===== src/rtl/rf_bypass_if.sv =====
// Operand-fetch bus between the decode side and the rf_bypass register file:
// read/write selects, write data and enable, and the two read results.
interface rf_bypass_if #(
  parameter int WIDTH = 16
);
  logic [2:0]       read1RegSel;
  logic [2:0]       read2RegSel;
  logic [2:0]       writeRegSel;
  logic [WIDTH-1:0] writeData;
  logic             write;
  logic [WIDTH-1:0] read1Data;
  logic [WIDTH-1:0] read2Data;
  logic             err;

  modport master (
    output read1RegSel,
    output read2RegSel,
    output writeRegSel,
    output writeData,
    output write,
    input  read1Data,
    input  read2Data,
    input  err
  );

  modport slave (
    input  read1RegSel,
    input  read2RegSel,
    input  writeRegSel,
    input  writeData,
    input  write,
    output read1Data,
    output read2Data,
    output err
  );
endinterface


===== src/rtl/rf_bypass.sv =====
// Eight-entry register file, two combinational read ports with write-to-read
// bypass, one clocked write port, and a write-during-reset diagnostic flag.
module rf_bypass #(
  parameter int WIDTH = 16
) (
  input  logic         clk,
  input  logic         rst,
  rf_bypass_if.slave   bus
);

  logic [WIDTH-1:0] regs_r [8];
  logic             err_r;
  logic [WIDTH-1:0] read1_s;
  logic [WIDTH-1:0] read2_s;
  logic             bypass1_s;
  logic             bypass2_s;

  // Register storage: async clear on rst, otherwise one write per rising edge.
  always_ff @(posedge clk or posedge rst) begin
    if (rst) begin
      for (int i = 0; i < 8; i++) begin
        regs_r[i] <= {WIDTH{1'b0}};
      end
    end else if (bus.write) begin
      regs_r[bus.writeRegSel] <= bus.writeData;
    end
  end

  // Diagnostic flag; rst is sampled here on purpose, since an async clear
  // would hide exactly the write-during-reset condition being reported.
  always_ff @(posedge clk) begin
    err_r <= rst & bus.write;
  end

  // Bypass match detection, disabled while reset is asserted.
  always_comb begin
    bypass1_s = 1'b0;
    bypass2_s = 1'b0;
    if (!rst && bus.write) begin
      bypass1_s = (bus.read1RegSel == bus.writeRegSel);
      bypass2_s = (bus.read2RegSel == bus.writeRegSel);
    end else begin
      bypass1_s = 1'b0;
      bypass2_s = 1'b0;
    end
  end

  // Read port 1 mux: reset forces zero, bypass beats stored contents.
  always_comb begin
    read1_s = {WIDTH{1'b0}};
    if (rst) begin
      read1_s = {WIDTH{1'b0}};
    end else if (bypass1_s) begin
      read1_s = bus.writeData;
    end else begin
      read1_s = regs_r[bus.read1RegSel];
    end
  end

  // Read port 2 mux, same priority as port 1.
  always_comb begin
    read2_s = {WIDTH{1'b0}};
    if (rst) begin
      read2_s = {WIDTH{1'b0}};
    end else if (bypass2_s) begin
      read2_s = bus.writeData;
    end else begin
      read2_s = regs_r[bus.read2RegSel];
    end
  end

  assign bus.read1Data = read1_s;
  assign bus.read2Data = read2_s;
  assign bus.err       = err_r;

endmodule

===== src/flat_wrapper.sv =====
// flat-port wrapper written by rule: the top's interface ports become plain ports
module rf_bypass_flat 
#(
  parameter int WIDTH = 16
)
  (clk, rst, bus_read1RegSel, bus_read2RegSel, bus_writeRegSel, bus_writeData, bus_write, bus_read1Data, bus_read2Data, bus_err);
  rf_bypass_if #(.WIDTH(WIDTH)) bus_i ();
  input  logic clk;
  input  logic rst;
  input wire logic [$bits(bus_i.read1RegSel)-1:0] bus_read1RegSel;
  input wire logic [$bits(bus_i.read2RegSel)-1:0] bus_read2RegSel;
  input wire logic [$bits(bus_i.writeRegSel)-1:0] bus_writeRegSel;
  input wire logic [$bits(bus_i.writeData)-1:0] bus_writeData;
  input wire logic [$bits(bus_i.write)-1:0] bus_write;
  output wire logic [$bits(bus_i.read1Data)-1:0] bus_read1Data;
  output wire logic [$bits(bus_i.read2Data)-1:0] bus_read2Data;
  output wire logic [$bits(bus_i.err)-1:0] bus_err;
  assign bus_i.read1RegSel = bus_read1RegSel;
  assign bus_i.read2RegSel = bus_read2RegSel;
  assign bus_i.writeRegSel = bus_writeRegSel;
  assign bus_i.writeData = bus_writeData;
  assign bus_i.write = bus_write;
  assign bus_read1Data = bus_i.read1Data;
  assign bus_read2Data = bus_i.read2Data;
  assign bus_err = bus_i.err;
  rf_bypass #(.WIDTH(WIDTH)) u_core (.clk(clk), .rst(rst), .bus(bus_i));
endmodule

===== config.mk =====
export PLATFORM = asap7
export DESIGN_NAME = rf_bypass_flat
export DESIGN_NICKNAME = d
export VERILOG_FILES = /design/src/rtl/rf_bypass_if.sv /design/src/rtl/rf_bypass.sv /design/src/flat_wrapper.sv
export SDC_FILE = /design/constraint.sdc
export NUM_CORES = 1
export LEC_CHECK = 0
export BUFFER_PORTS_ARGS = -buffer_cell BUFx2_ASAP7_75t_R
export CORE_MARGIN = 2
export CORE_UTILIZATION = 55
export CORNER = BC
export CTS_BUF_LIST = BUFx16f_ASAP7_75t_R
export DETAILED_ROUTE_END_ITERATION = 16
export HOLD_SLACK_MARGIN = 5.0
export PLACE_DENSITY = 0.85
export SETUP_SLACK_MARGIN = 2.0
export SYNTH_ARGS = -nofsm -noshare
export SYNTH_HDL_FRONTEND = slang
export SYNTH_SLANG_ARGS = --single-unit

===== constraint.sdc =====
# times in ps, capacitances in fF
create_clock -name clk -period 510 [get_ports clk]
set_input_delay 0 -clock clk [delete_from_list [all_inputs] [get_ports clk]]
set_output_delay 0 -clock clk [all_outputs]
set_load 5 [all_outputs]

After elaboration in Yosys (flattened, before gate mapping)
Cells that the tools add are included.

Register bits after elaboration: 129. Input port bits: 28. Output and inout port bits: 33. Logic and storage cells: 37.

Order comparisons: 4. Eq/ne operators: 2. Mux-type cells: 15. Bitwise logic cells: 4. Reduce and logical (&&, ||, !) cells: 3.

Operators with widths (count): $mux W16 (9); $bwmux W128 (1); $bmux W16 S3 (2); $demux W16 S3 (1); $ge A4 B4 Y1 const B (3); $not A3 Y4 (3); $eq A3 B3 Y1 (2); $lt A4 B1 Y1 const B (1); $logic_and A1 B1 Y1 (2); $mux W1 (2); $and A1 B1 Y1 (1); $logic_not A1 Y1 (1).

Logic depth before layout (Yosys ltp)
Gate-level depths: netlist of run 1.

Depth after elaboration: 6. Mapped depth: 7. Depth with buffers taken out: 5.

Worst setup path before layout of run 1
No wires, ideal clock.

Path kind: input-to-output. Start: input port rst. End: output port bus_read1Data[8]. Arrival: 246.6 ps. Data required time: 510.0 ps. Path slack: 263.4 ps. Stages: 3. Cells stage by stage: INVx1 > BUFx2 > OA211x2.

Longest elaborated chain between the ends: 5.

Ends and longest elaborated chain: from (decl) (RTL line flat_wrapper.sv:9) `input logic rst;`; $logic_not A1 Y1 (RTL line rf_bypass.sv:39) `if (!rst && bus.write) begin`; $logic_and A1 B1 Y1 (RTL line rf_bypass.sv:39); $mux W1 (RTL line rf_bypass.sv:39); $mux W16 (RTL line rf_bypass.sv:53) `end else if (bypass1_s) begin`; $mux W16 * (RTL line rf_bypass.sv:51) `if (rst) begin`; to (decl) (RTL line flat_wrapper.sv:15) `output wire logic [$bits(bus_i.read1Data)-1:0] bus_read1Data;`.

Mark *: on every way between the ends. The rest lies on a longest branch, timed or not.

Worst setup path after layout of run 1
Start: input port bus_read2RegSel[1]. End: output port bus_read2Data[14].

Longest elaborated chain between the ends: 6. Elaborated cells on any way between the ends: 8. Classes of those cells: eq/ne: 1; mux: 6; bitwise: 1.

Ends and longest elaborated chain: from (decl) (RTL line flat_wrapper.sv:11) `input wire logic [$bits(bus_i.read2RegSel)-1:0] bus_read2RegSel;`; $not A3 Y4 (implied by the code) (RTL line rf_bypass.sv:68) `read2_s = regs_r[bus.read2RegSel];`; $bmux W16 S3 (RTL line rf_bypass.sv:68); $mux W16 (implied by the code) (2 in series) (RTL line rf_bypass.sv:68); $mux W16 * (RTL line rf_bypass.sv:65) `end else if (bypass2_s) begin`; $mux W16 * (RTL line rf_bypass.sv:63) `if (rst) begin`; to (decl) (RTL line flat_wrapper.sv:16) `output wire logic [$bits(bus_i.read2Data)-1:0] bus_read2Data;`.

Mark *: on every way between the ends. The rest lies on a longest branch, timed or not. The select of a mux whose other input is x is not followed.

==> results of run 1 <==
-- report_power, final --
part | switching (uW) | internal (uW) | leakage, uW
sequential | 79.0 | 451 | 0.0161
clock | 188 | 315 | 0.00615
combinational | 191 | 240 | 0.0572
-- worst max-delay path, stage by stage --
cell	delay [ps]
BUFx2	48
INVx1	117
NAND2x1	11
AND4x1	18
OR5x1	30
OA211x2	27
BUFx2	21
-- cells in the mapped netlist (all sizes together) --
cell type  count  area, um2
NAND2        202      17.67
OA21         188      19.19
DFFASRHQN    128      48.52
AO21          90      7.873
BUF           89      6.707
OA211         66      7.698
AND2          63      5.511
INV           43      1.881
OR3           40      3.528
AOI21         30      3.499
XOR2           6     0.9769
AND4           4     0.4082
NOR2           2     0.1750
NOR3           2     0.3208
OR4            2     0.2041
OR5            2     0.2333
DFFHQN         1     0.2916
TIEHI          1    0.04374
-- how the worst max path moves through the flow --
stage                                  start                 to  slack, ps  cells after the start
after floorplan                          rst   bus_read1Data[8]        263                      3
after global placement    bus_read2RegSel[1]  bus_read2Data[14]        235                      7
after detailed placement  bus_read2RegSel[1]  bus_read2Data[14]        232                      7
after CTS                 bus_read2RegSel[1]  bus_read2Data[14]        233                      7
after global routing      bus_read2RegSel[1]  bus_read2Data[14]        215                      7
final                     bus_read2RegSel[1]  bus_read2Data[14]        221                      7
-- cell type report --
| class | count | share of cell area (%) |
|---|---|---|
| multi-input combinational | 697 | 47.07 |
| sequential | 129 | 34.15 |
| timing repair buffer | 129 | 6.792 |
| tie | 128 | 3.916 |
| clock buffer | 17 | 3.814 |
| tap | 110 | 2.244 |
| inverter | 43 | 1.336 |
| clock inverter | 15 | 0.6833 |
-- flip-flops by register name, summed over array words and instances (netlist names) --
register and flops:
u_core.bus.err 1, u_core.regs_r 128
-- repair_timing --
action | CTS | global route
hold buffers | 62 | 2
setup endpoints to repair | 0 | 0
endpoints found under the hold margin | 132 | 10
-- layout by cell type, fill, tap and decap left out, types with 3 or more instances in the layout --
master and instances:
AND2x2 63, INVx2 5, INVx4 3, DFFASRHQNx1 128
AND4x1 4, INVx3 3, OA211x2 66, INVx1 46
AOI21x1 30, AO21x1 90, BUFx3 4, OR3x1 38
BUFx16f 18, NAND2x1 202, TIEHIx1 128, XOR2x2 5
OA21x2 188, BUFx2 124
-- layer usage --
metal | share of wire [%] | track usage (%) | wire, um | up-vias
M7 | 0 | 0 | 0 | -
M6 | 0.032 | 0 | 1 | 0
M5 | 1.9 | 1.967 | 59 | 2
M4 | 16 | 3.710 | 500 | 72
M3 | 49 | 20.05 | 1513 | 910
M2 | 33 | 23.97 | 1039 | 5413
M1 | - | - | - | 3498
-- cells by family (layout without fill, tap and decap cells) --
kind of cell	Yosys count	count (layout)	synth area share (%)
XOR/XNOR	6	6	0.7832
buffers and inverters	132	204	6.885
other	1	128	0.03507
AO/OA/AOI/OAI	374	374	30.67
AND/OR/NAND/NOR	317	317	22.49
flip-flops	129	129	39.14
-- metrics by stage --
step                cell area (um2)  total power (uW)  setup WS (ps)
finish                        143.0              1466          221.2
global route                  143.0              1498          215.5
CTS                           142.5              1460          232.7
detailed placement            131.5             942.8          231.6
global placement              131.5             938.6          235.3
floorplan                     130.3             893.6          263.4
==> run metrics, run 1 <==
Core Area=222.1 um2; fillers=approximately 1100; via density per instance=slightly below 8; peak supply drop=5.021 mV; Ys Warns=1; Critical Path RT=about 500 ps; CTS tree=built; Antenna diodes=0; Hold Crit Depth=4; Nets=1173; Core Rows=55; syn avg cell area=~0.13 um2; min-delay src=bus_writeData[4]; FMAX=between 3 and 4 GHz; WL final=3113 um; Non-Filler Instances=1268; post-cts sizing count=0; Post-Syn Area=124.7 um2; RR Startpoint=u_core.regs_r[87]; critical path type=input pin to output port; share of cells above drive strength 1=about two fifths; clk slew on worst S/H paths=~8.5 ps; Root Driver=BUFx16f; CTS sink count=roughly 130; hold crit path type=input pin to flip-flop; Worst-Skew Late Latency=roughly 50 ps; final-report setup violation count=0; Final min period=slightly below 300 ps; cell count after synthesis=959; die area=about 360 um2; vias in the first global route=between 8000 and 9000; r2r setup slk=398 ps; GRT Overall Usage=between 10% and 20%; Final ANT Viol Nets=0; RSZ-0062 raised after global routing=false; I/O pin count=~60; Vias=between 9000 and 10000; Worst Hold Endpoint=u_core.regs_r[20]; worst reg2reg path depth=3; library cells used by synthesis=23; routed length per instance=between 2 and 2.5 um; CP Launch Type=input pin; Die Wd=between 15 and 20 um; Post-CTS Setup Bufs=0; pin count of the biggest net entering global routing=100; Seq/Total Area, Yosys=between 30% and 40%; Setup TNS=0 ps; Area Growth Syn to Fin=14.61%; DRC viols=0; Max Slew Vio Count=0; GRT overflow=0; synthesized flop and latch total=~130; largest fanout on the critical path=44; final core area utilization=about 64%; worst reg2reg path endpoint=u_core.regs_r[87]; CTS Buf Count=17; crit end category=output port; flip-flop and latch area=roughly 49 um2; crit path DAT=between 200 and 300 ps; Die Ht=19.06 um; Max Cap Viol=0; status=finished, final reports clean; drt first pass iters=4; Leak=just under 0.08 uW; Initial Util=56.15%; final-report hold violation count=0; pwr/cell area=around 10000 nW/um2; HPWL after DPL=1842 um; worst hold margin=6.447 ps; Worst Max-Slew Pin Slew=243.8 ps; skew final=0 ps; dpl cells=roughly 1200; routability-driven placement congestion ratio=roughly 0.56; IO buf count=60; Slew HR=between 20% and 30%; H-tree levels=4; fin crit share=approximately 57%; first-pass GRT wire length=roughly 4700 um; CTS Buffer Depth=2; area of the multi-input gates=between 60 and 70 um2; DR iter-0 viols=~330
Power figures use the tool's default switching activity.
==> run 2: changes to the inputs <==
Settings changed: PLACE_DENSITY 0.85 to 0.88.
Clock period 510 ps to 265 ps, I/O delays scaled along.
==> run 2 against run 1 <==
Compared with the run above:
- hold slack worse by 0.23 ps
- combinational power is 94% higher
- cell count grew 1.2%
- count of clock-buffer cells in the layout stayed put
- core utilization rose by 0.83 points
- clock power rose by 97%
- routed wire length up 0.29%
- clock skew stayed put
- die area stayed put
- design area increased by 1.3%
- setup slack got worse by 180 ps
- critical endpoint is now bus_read1Data[3]
==> run metrics, run 2 (synthesis results as in run 1) <==
status=finished, final reports clean; IO buf count=60 (unchanged); switching portion of total power=31.73% (+0.44 points); Final ANT Viol Nets=0 (unchanged); DR iter-0 viols=269 (-18%); flip-flop and latch area=48.81 um2 (unchanged); skew final=0 ps (unchanged); vias in the first global route=8881 (+3.6%); Antenna diodes=0 (unchanged); Max Slew Vio Count=0 (unchanged); RSZ-0062 raised after global routing=false; Area Growth Syn to Fin=16.10%; share of cells above drive strength 1=42.71% (+1.1 points); critical path type=input pin to output port; via density per instance=7.800 (about the same); worst hold margin=6.221 ps (-0.2253 ps); pwr/cell area=19650 nW/um2 (+92%); Critical Path RT=265 ps (-245 ps); routability-driven placement congestion ratio=0.5843 (+4.4%); Core Area=222.1 um2 (unchanged); die area=363.2 um2 (unchanged); sw power=902.8 uW (+97%); hold crit path type=input pin to flip-flop; Slew HR=35.30% (+11 points); Comb power frac=29.3% (about the same); final-report hold violation count=0 (unchanged); most flop-heavy register=u_core.regs_r; internal power=1942 uW (+93%); clk slew on worst S/H paths=9 ps (about the same); most common cell after layout, fill and taps aside=NAND2x1; placement-stage cell area=134.0 um2 (+1.9%); H-tree levels=4 (unchanged); final-report setup violation count=0 (unchanged); routed length per instance=2.433 um (-0.88%); post-cts sizing count=0 (unchanged); fin crit share=a little under nine tenths; area of the multi-input gates=67.29 um2 (unchanged); GRT overflow=0 (unchanged); HPWL after DPL=2034 um (+10%); WL final=3122 um (+0.29%); Nets=1188 (+1.3%); drt first pass iters=4 (unchanged); design area=144.8 um2 (+1.3%); Worst-Skew Late Latency=48 ps (about the same); fillers=1077 (-4.8%); Leak=0.08222 uW (+3.5%); crit path DAT=227 ps (-62 ps); clock group share of total power=34.9% (+0.5 points); Initial Util=56.15% (unchanged); Seq pwr share=35.8% (-0.4 points); FMAX=around 4.4 GHz; Worst Max-Slew Pin Slew=207.0 ps (-36.78 ps); Final min period=roughly 230 ps; CP Launch Type=input pin; largest fanout on the critical path=80 (+82%); first-pass GRT wire length=4757 um (+0.38%); I/O pin count=61 (unchanged); Die Ht=19.06 um (unchanged); Vias=10010 (+1.1%); max reg flops=128 (unchanged); Post-CTS Setup Bufs=0 (unchanged); pin count of the biggest net entering global routing=81 (-19%); CTS sink count=129 (unchanged); Setup TNS=0 ps (unchanged); Root Driver=BUFx16f; DRC viols=0 (unchanged); CTS tree=built; peak supply drop=9.286 mV (+85%); most frequent cells in the layout=202 x NAND2x1, 188 x OA21x2, 128 x DFFASRHQNx1, 128 x TIEHIx1, 118 x BUFx2; crit end category=output port; GRT Overall Usage=10.18% (about the same); Core Rows=55 (unchanged); CTS Buf Count=17 (unchanged); CTS Buffer Depth=2 (unchanged); Die Wd=19.06 um (unchanged); Max Cap Viol=0 (unchanged)
run 2: cell types whose count changed in the layout (fill, tap and decap cells not counted), sizes merged:
cell,before,now
BUF,146,161
run 2: worst paths after layout:
path / start / to / cells after the start / slack [ps]
min in group asynchronous: rst / u_core.regs_r[28] / 4 / 20
hold / removal: bus_writeData[7] / u_core.regs_r[119] / 4 / 6
setup / recovery: bus_read1RegSel[1] / bus_read1Data[3] / 8 / 38
hold reg to reg: u_core.regs_r[110] / u_core.regs_r[110] / 2 / 49
setup reg to reg: u_core.regs_r[90] / u_core.regs_r[90] / 3 / 155
max in group asynchronous: rst / u_core.regs_r[73] / 5 / 145
run 2: final cells by class:
type / count / share of cell area [%]
clock buffer: 17 / 3.766
clock inverter: 15 / 0.7853
inverter: 43 / 1.319
multi-input combinational: 697 / 46.47
sequential: 129 / 33.71
tap: 110 / 2.215
tie: 128 / 3.866
timing repair buffer: 144 / 7.874
run 2: power groups by stage:
stage          Combinational (uW)  Sequential [uW]  Clock (uW)
3_3_place_gp                  783             1030           0
6_report                      834             1020         992
2_1_floorplan                 708             1010           0
4_1_cts                       825             1020         990
3_5_place_dp                  792             1030           0
5_1_grt                       863             1030        1010
run 2: layer usage:
layer / GRT usage (%) / wire length, um / vias up
M1: - / - / 3527
M2: 23.01 / 984 / 5516
M3: 21.31 / 1585 / 897
M4: 3.411 / 501 / 67
M5: 1.671 / 50 / 0
M6: 0 / 0 / 0
M7: 0 / 0 / -
run 2: what timing repair did:
action,in CTS,in global routing
hold buffers,58,0
endpoints found under the setup margin,0,0
hold endpoints to repair,164,0
run 2: through the flow:
step	total power, uW	cells	worst slack, ps	util, %
2_1_floorplan	1720	1086	18.36	-
3_3_place_gp	1808	1193	55.72	60.32
3_5_place_dp	1819	1193	55.19	60.32
4_1_cts	2833	1283	46.82	65.19
5_1_grt	2903	1283	38.76	65.19
6_report	2845	1283	37.85	65.19
run 2: worst max-delay path, cell delays in order:
cell	delay [ps]
BUFx2	27
BUFx6f	39
AND2x2	36
AO21x1	17
AO21x1	17
AOI21x1	9
OA21x2	19
BUFx2	20
==> run 3: changes to the inputs <==
Settings changed: ABC_AREA set to 1.
Clock period 265 ps to 190 ps, I/O delays scaled along.
==> run 3 against run 2 <==
Compared with the run above:
- hold slack worse by 0.40 ps
- via count rose by 11%
- non-clock buffer count rose by 84
- synthesized cell count increased by 14%
- sequential power grew 38%
- combinational power increased by 68%
- design area up 18%
- global-route usage up 0.18 points
- routed wire length rose by 14%
- die area is 12% higher
- total power grew 46%
- critical path depth did not move
- largest power group unchanged
==> run metrics, run 3 <==
Leak=0.08705 uW (+5.9%); Die Wd=20.14 um (+5.7%); top-area cell type share of the netlist area=33.88% (-5.0 points); Post-synth top cells=237 x NOR2x1, 200 x OAI21x1, 128 x DFFASRHQNx1; sw power=1470 uW (+63%); peak supply drop=13.21 mV (+42%); Worst-Skew Late Latency=46 ps (-2 ps); largest fanout on the critical path=73 (-8.8%); crit end category=output port; Core Area=255.5 um2 (+15%); Setup TNS=0 ps (unchanged); CP Launch Type=input pin; hold crit path type=input pin to flip-flop; Post-Syn Area=143.2 um2 (+15%); routability-driven placement congestion ratio=0.5855 (+0.21%); Nets=1399 (+18%); skew final=0 ps (unchanged); CTS Buffer Depth=2 (unchanged); share of cells above drive strength 1=29.77% (-13 points); dpl cells=1349 (+13%); switching portion of total power=35.31% (+3.6 points); leading post-synthesis cells by cell area=DFFASRHQNx1 34%, OAI21x1 16%, NOR2x1 14%; syn avg cell area=0.1309 um2 (+0.65%); Final ANT Viol Nets=0 (unchanged); CTS Buf Count=17 (unchanged); Synth area leader=DFFASRHQNx1; clk slew on worst S/H paths=9 ps (about the same); Critical Path RT=190 ps (-75 ps); DR iter-0 viols=207 (-23%); most flop-heavy register=u_core.regs_r; Slew HR=47.15% (+12 points); Max Cap Viol=0 (unchanged); vias in the first global route=9874 (+11%); drt first pass iters=4 (unchanged); WL M4=591 um (+18%); DRC viols=0 (unchanged); max reg flops=128 (unchanged); RSZ-0062 raised after global routing=true; first-pass GRT wire length=5400 um (+14%); via density per instance=7.362 (-5.6%); clock group share of total power=32.6% (-2.3 points); final-report hold violation count=0 (unchanged); die area=405.5 um2 (+12%); FMAX=~5.4 GHz; fin crit share=a little over nine tenths; Post-synth ARST share=99.22% (unchanged); most common cell after layout, fill and taps aside=NOR2x1; Antenna diodes=0 (unchanged); worst reg2reg path depth=4 (+1); routed length per instance=2.360 um (-3.0%); Area Growth Syn to Fin=18.96%; synthesized flop and latch total=129 (unchanged); critical path type=input pin to output port; Comb power frac=33.6% (+4.3 points); WL final=3545 um (+14%); Root Driver=BUFx16f; M3 routed WL=1819 um (+15%); design area=170.4 um2 (+18%); CTS sink count=129 (unchanged); Die Ht=20.14 um (+5.7%); GRT overflow=0 (unchanged); Top FF cell, synth=DFFASRHQNx1; Seq pwr share=33.8% (-2.0 points); top-count cell post-synth=NOR2x1; internal power=2692 uW (+39%); Max Slew Vio Count=0 (unchanged); Ys Warns=1 (unchanged); crit path DAT=186 ps (-41 ps); Non-Filler Instances=1502 (+17%); CTS tree=built; pwr/cell area=24430 nW/um2 (+24%); Initial Util=56.06% (-0.096 points); Final min period=185.8 ps; GRT Overall Usage=10.36% (+0.18 points); most frequent cells in the layout=237 x NOR2x1, 200 x OAI21x1, 128 x DFFASRHQNx1, 128 x TIEHIx1, 119 x NAND2x1; Routed M2 length=1078 um (+9.6%); Seq/Total Area, Yosys=34.08% (-5.1 points); placement-stage cell area=153.7 um2 (+15%); cell count after synthesis=1094 (+14%); fillers=1214 (+13%); Worst Max-Slew Pin Slew=169.1 ps (-37.93 ps); final-report setup violation count=0 (unchanged); H-tree levels=4 (unchanged); pin count of the biggest net entering global routing=74 (-8.6%); library cells used by synthesis=27 (+17%); Hold Crit Depth=5 (+1); HPWL after DPL=2307 um (+13%); Core Rows=59 (+7.3%); IO buf count=60 (unchanged); I/O pin count=61 (unchanged); status=finished, final reports clean; Vias=11060 (+11%)
-- run 3: cell families after synthesis --
kind of cell / count (synthesis) / synth area share (%)
simple gates: 395 / 26.64
other cells: 1 / 0.03054
compound gates: 400 / 30.62
xor+xnor: 5 / 0.5803
buf+inv: 164 / 8.042
flops: 129 / 34.08
-- run 3: final timing paths --
path / start / to / slack [ps]
worst max register to register: u_core.regs_r[38] / u_core.regs_r[38] / 68
min in group asynchronous: rst / u_core.regs_r[52] / 23
worst min-delay path: bus_writeData[3] / u_core.regs_r[83] / 6
worst min register to register: u_core.regs_r[75] / u_core.regs_r[75] / 53
max in group asynchronous: rst / u_core.regs_r[30] / 68
worst max-delay path: bus_read2RegSel[1] / bus_read2Data[11] / 4
-- run 3: worst max-delay path, cell delays in order --
cell,delay [ps]
BUFx2,16
BUFx6f,27
OAI21x1,28
OAI21x1,12
AOI21x1,14
NOR2x1,11
AOI21x1,10
BUFx3,18
-- run 3: layout make-up --
| class | instances | area, um2 | share of cell area [%] |
|---|---|---|---|
| multi-input cells | 800 | 82.84 | 48.63 |
| clock inverters | 15 | 0.9769 | 0.5734 |
| inverters | 67 | 3.149 | 1.849 |
| well taps | 118 | 3.441 | 2.020 |
| flip-flops and latches | 129 | 48.81 | 28.65 |
| tie cells | 128 | 5.599 | 3.286 |
| clock buffers | 17 | 5.453 | 3.201 |
| repair buffers | 228 | 20.09 | 11.79 |
-- run 3: repair_timing --
item / in CTS / in global routing
gates cloned: 0 / 0
endpoints found under the hold margin: 230 / 0
resized for setup: 2 / 29
pin swaps: 5 / 55
setup buffers: 8 / 53
setup endpoints to repair: 8 / 31
hold buffers: 60 / 0
-- run 3: power by group through the flow --
stage	logic, uW	clock network (uW)	registers, uW
floorplan	1050	0	1410
global route	1450	1390	1420
global placement	1160	0	1430
finish	1400	1360	1410
CTS	1240	1350	1420
detailed placement	1180	0	1440
-- run 3: metrics by stage --
step                power (uW)  worst slack (ps)  utilization (%)  hold slack (ps)
detailed placement        2614             25.35            60.15            13.07
floorplan                 2461             18.73                -            2.153
finish                    4162             4.182            66.68            5.819
global route              4259           0.02026            66.68            5.533
CTS                       4014             2.094            64.66            5.152
global placement          2597             27.64            60.15            12.96
-- run 3: metal layers --
| layer | global-route usage (%) | vias to the layer above | part of all wire, % |
|---|---|---|---|
| M7 | 0 | - | 0 |
| M6 | 0 | 0 | 0 |
| M5 | 1.518 | 0 | 1.5 |
| M4 | 3.422 | 68 | 17 |
| M3 | 21.70 | 927 | 51 |
| M2 | 23.64 | 6103 | 30 |
| M1 | - | 3960 | - |
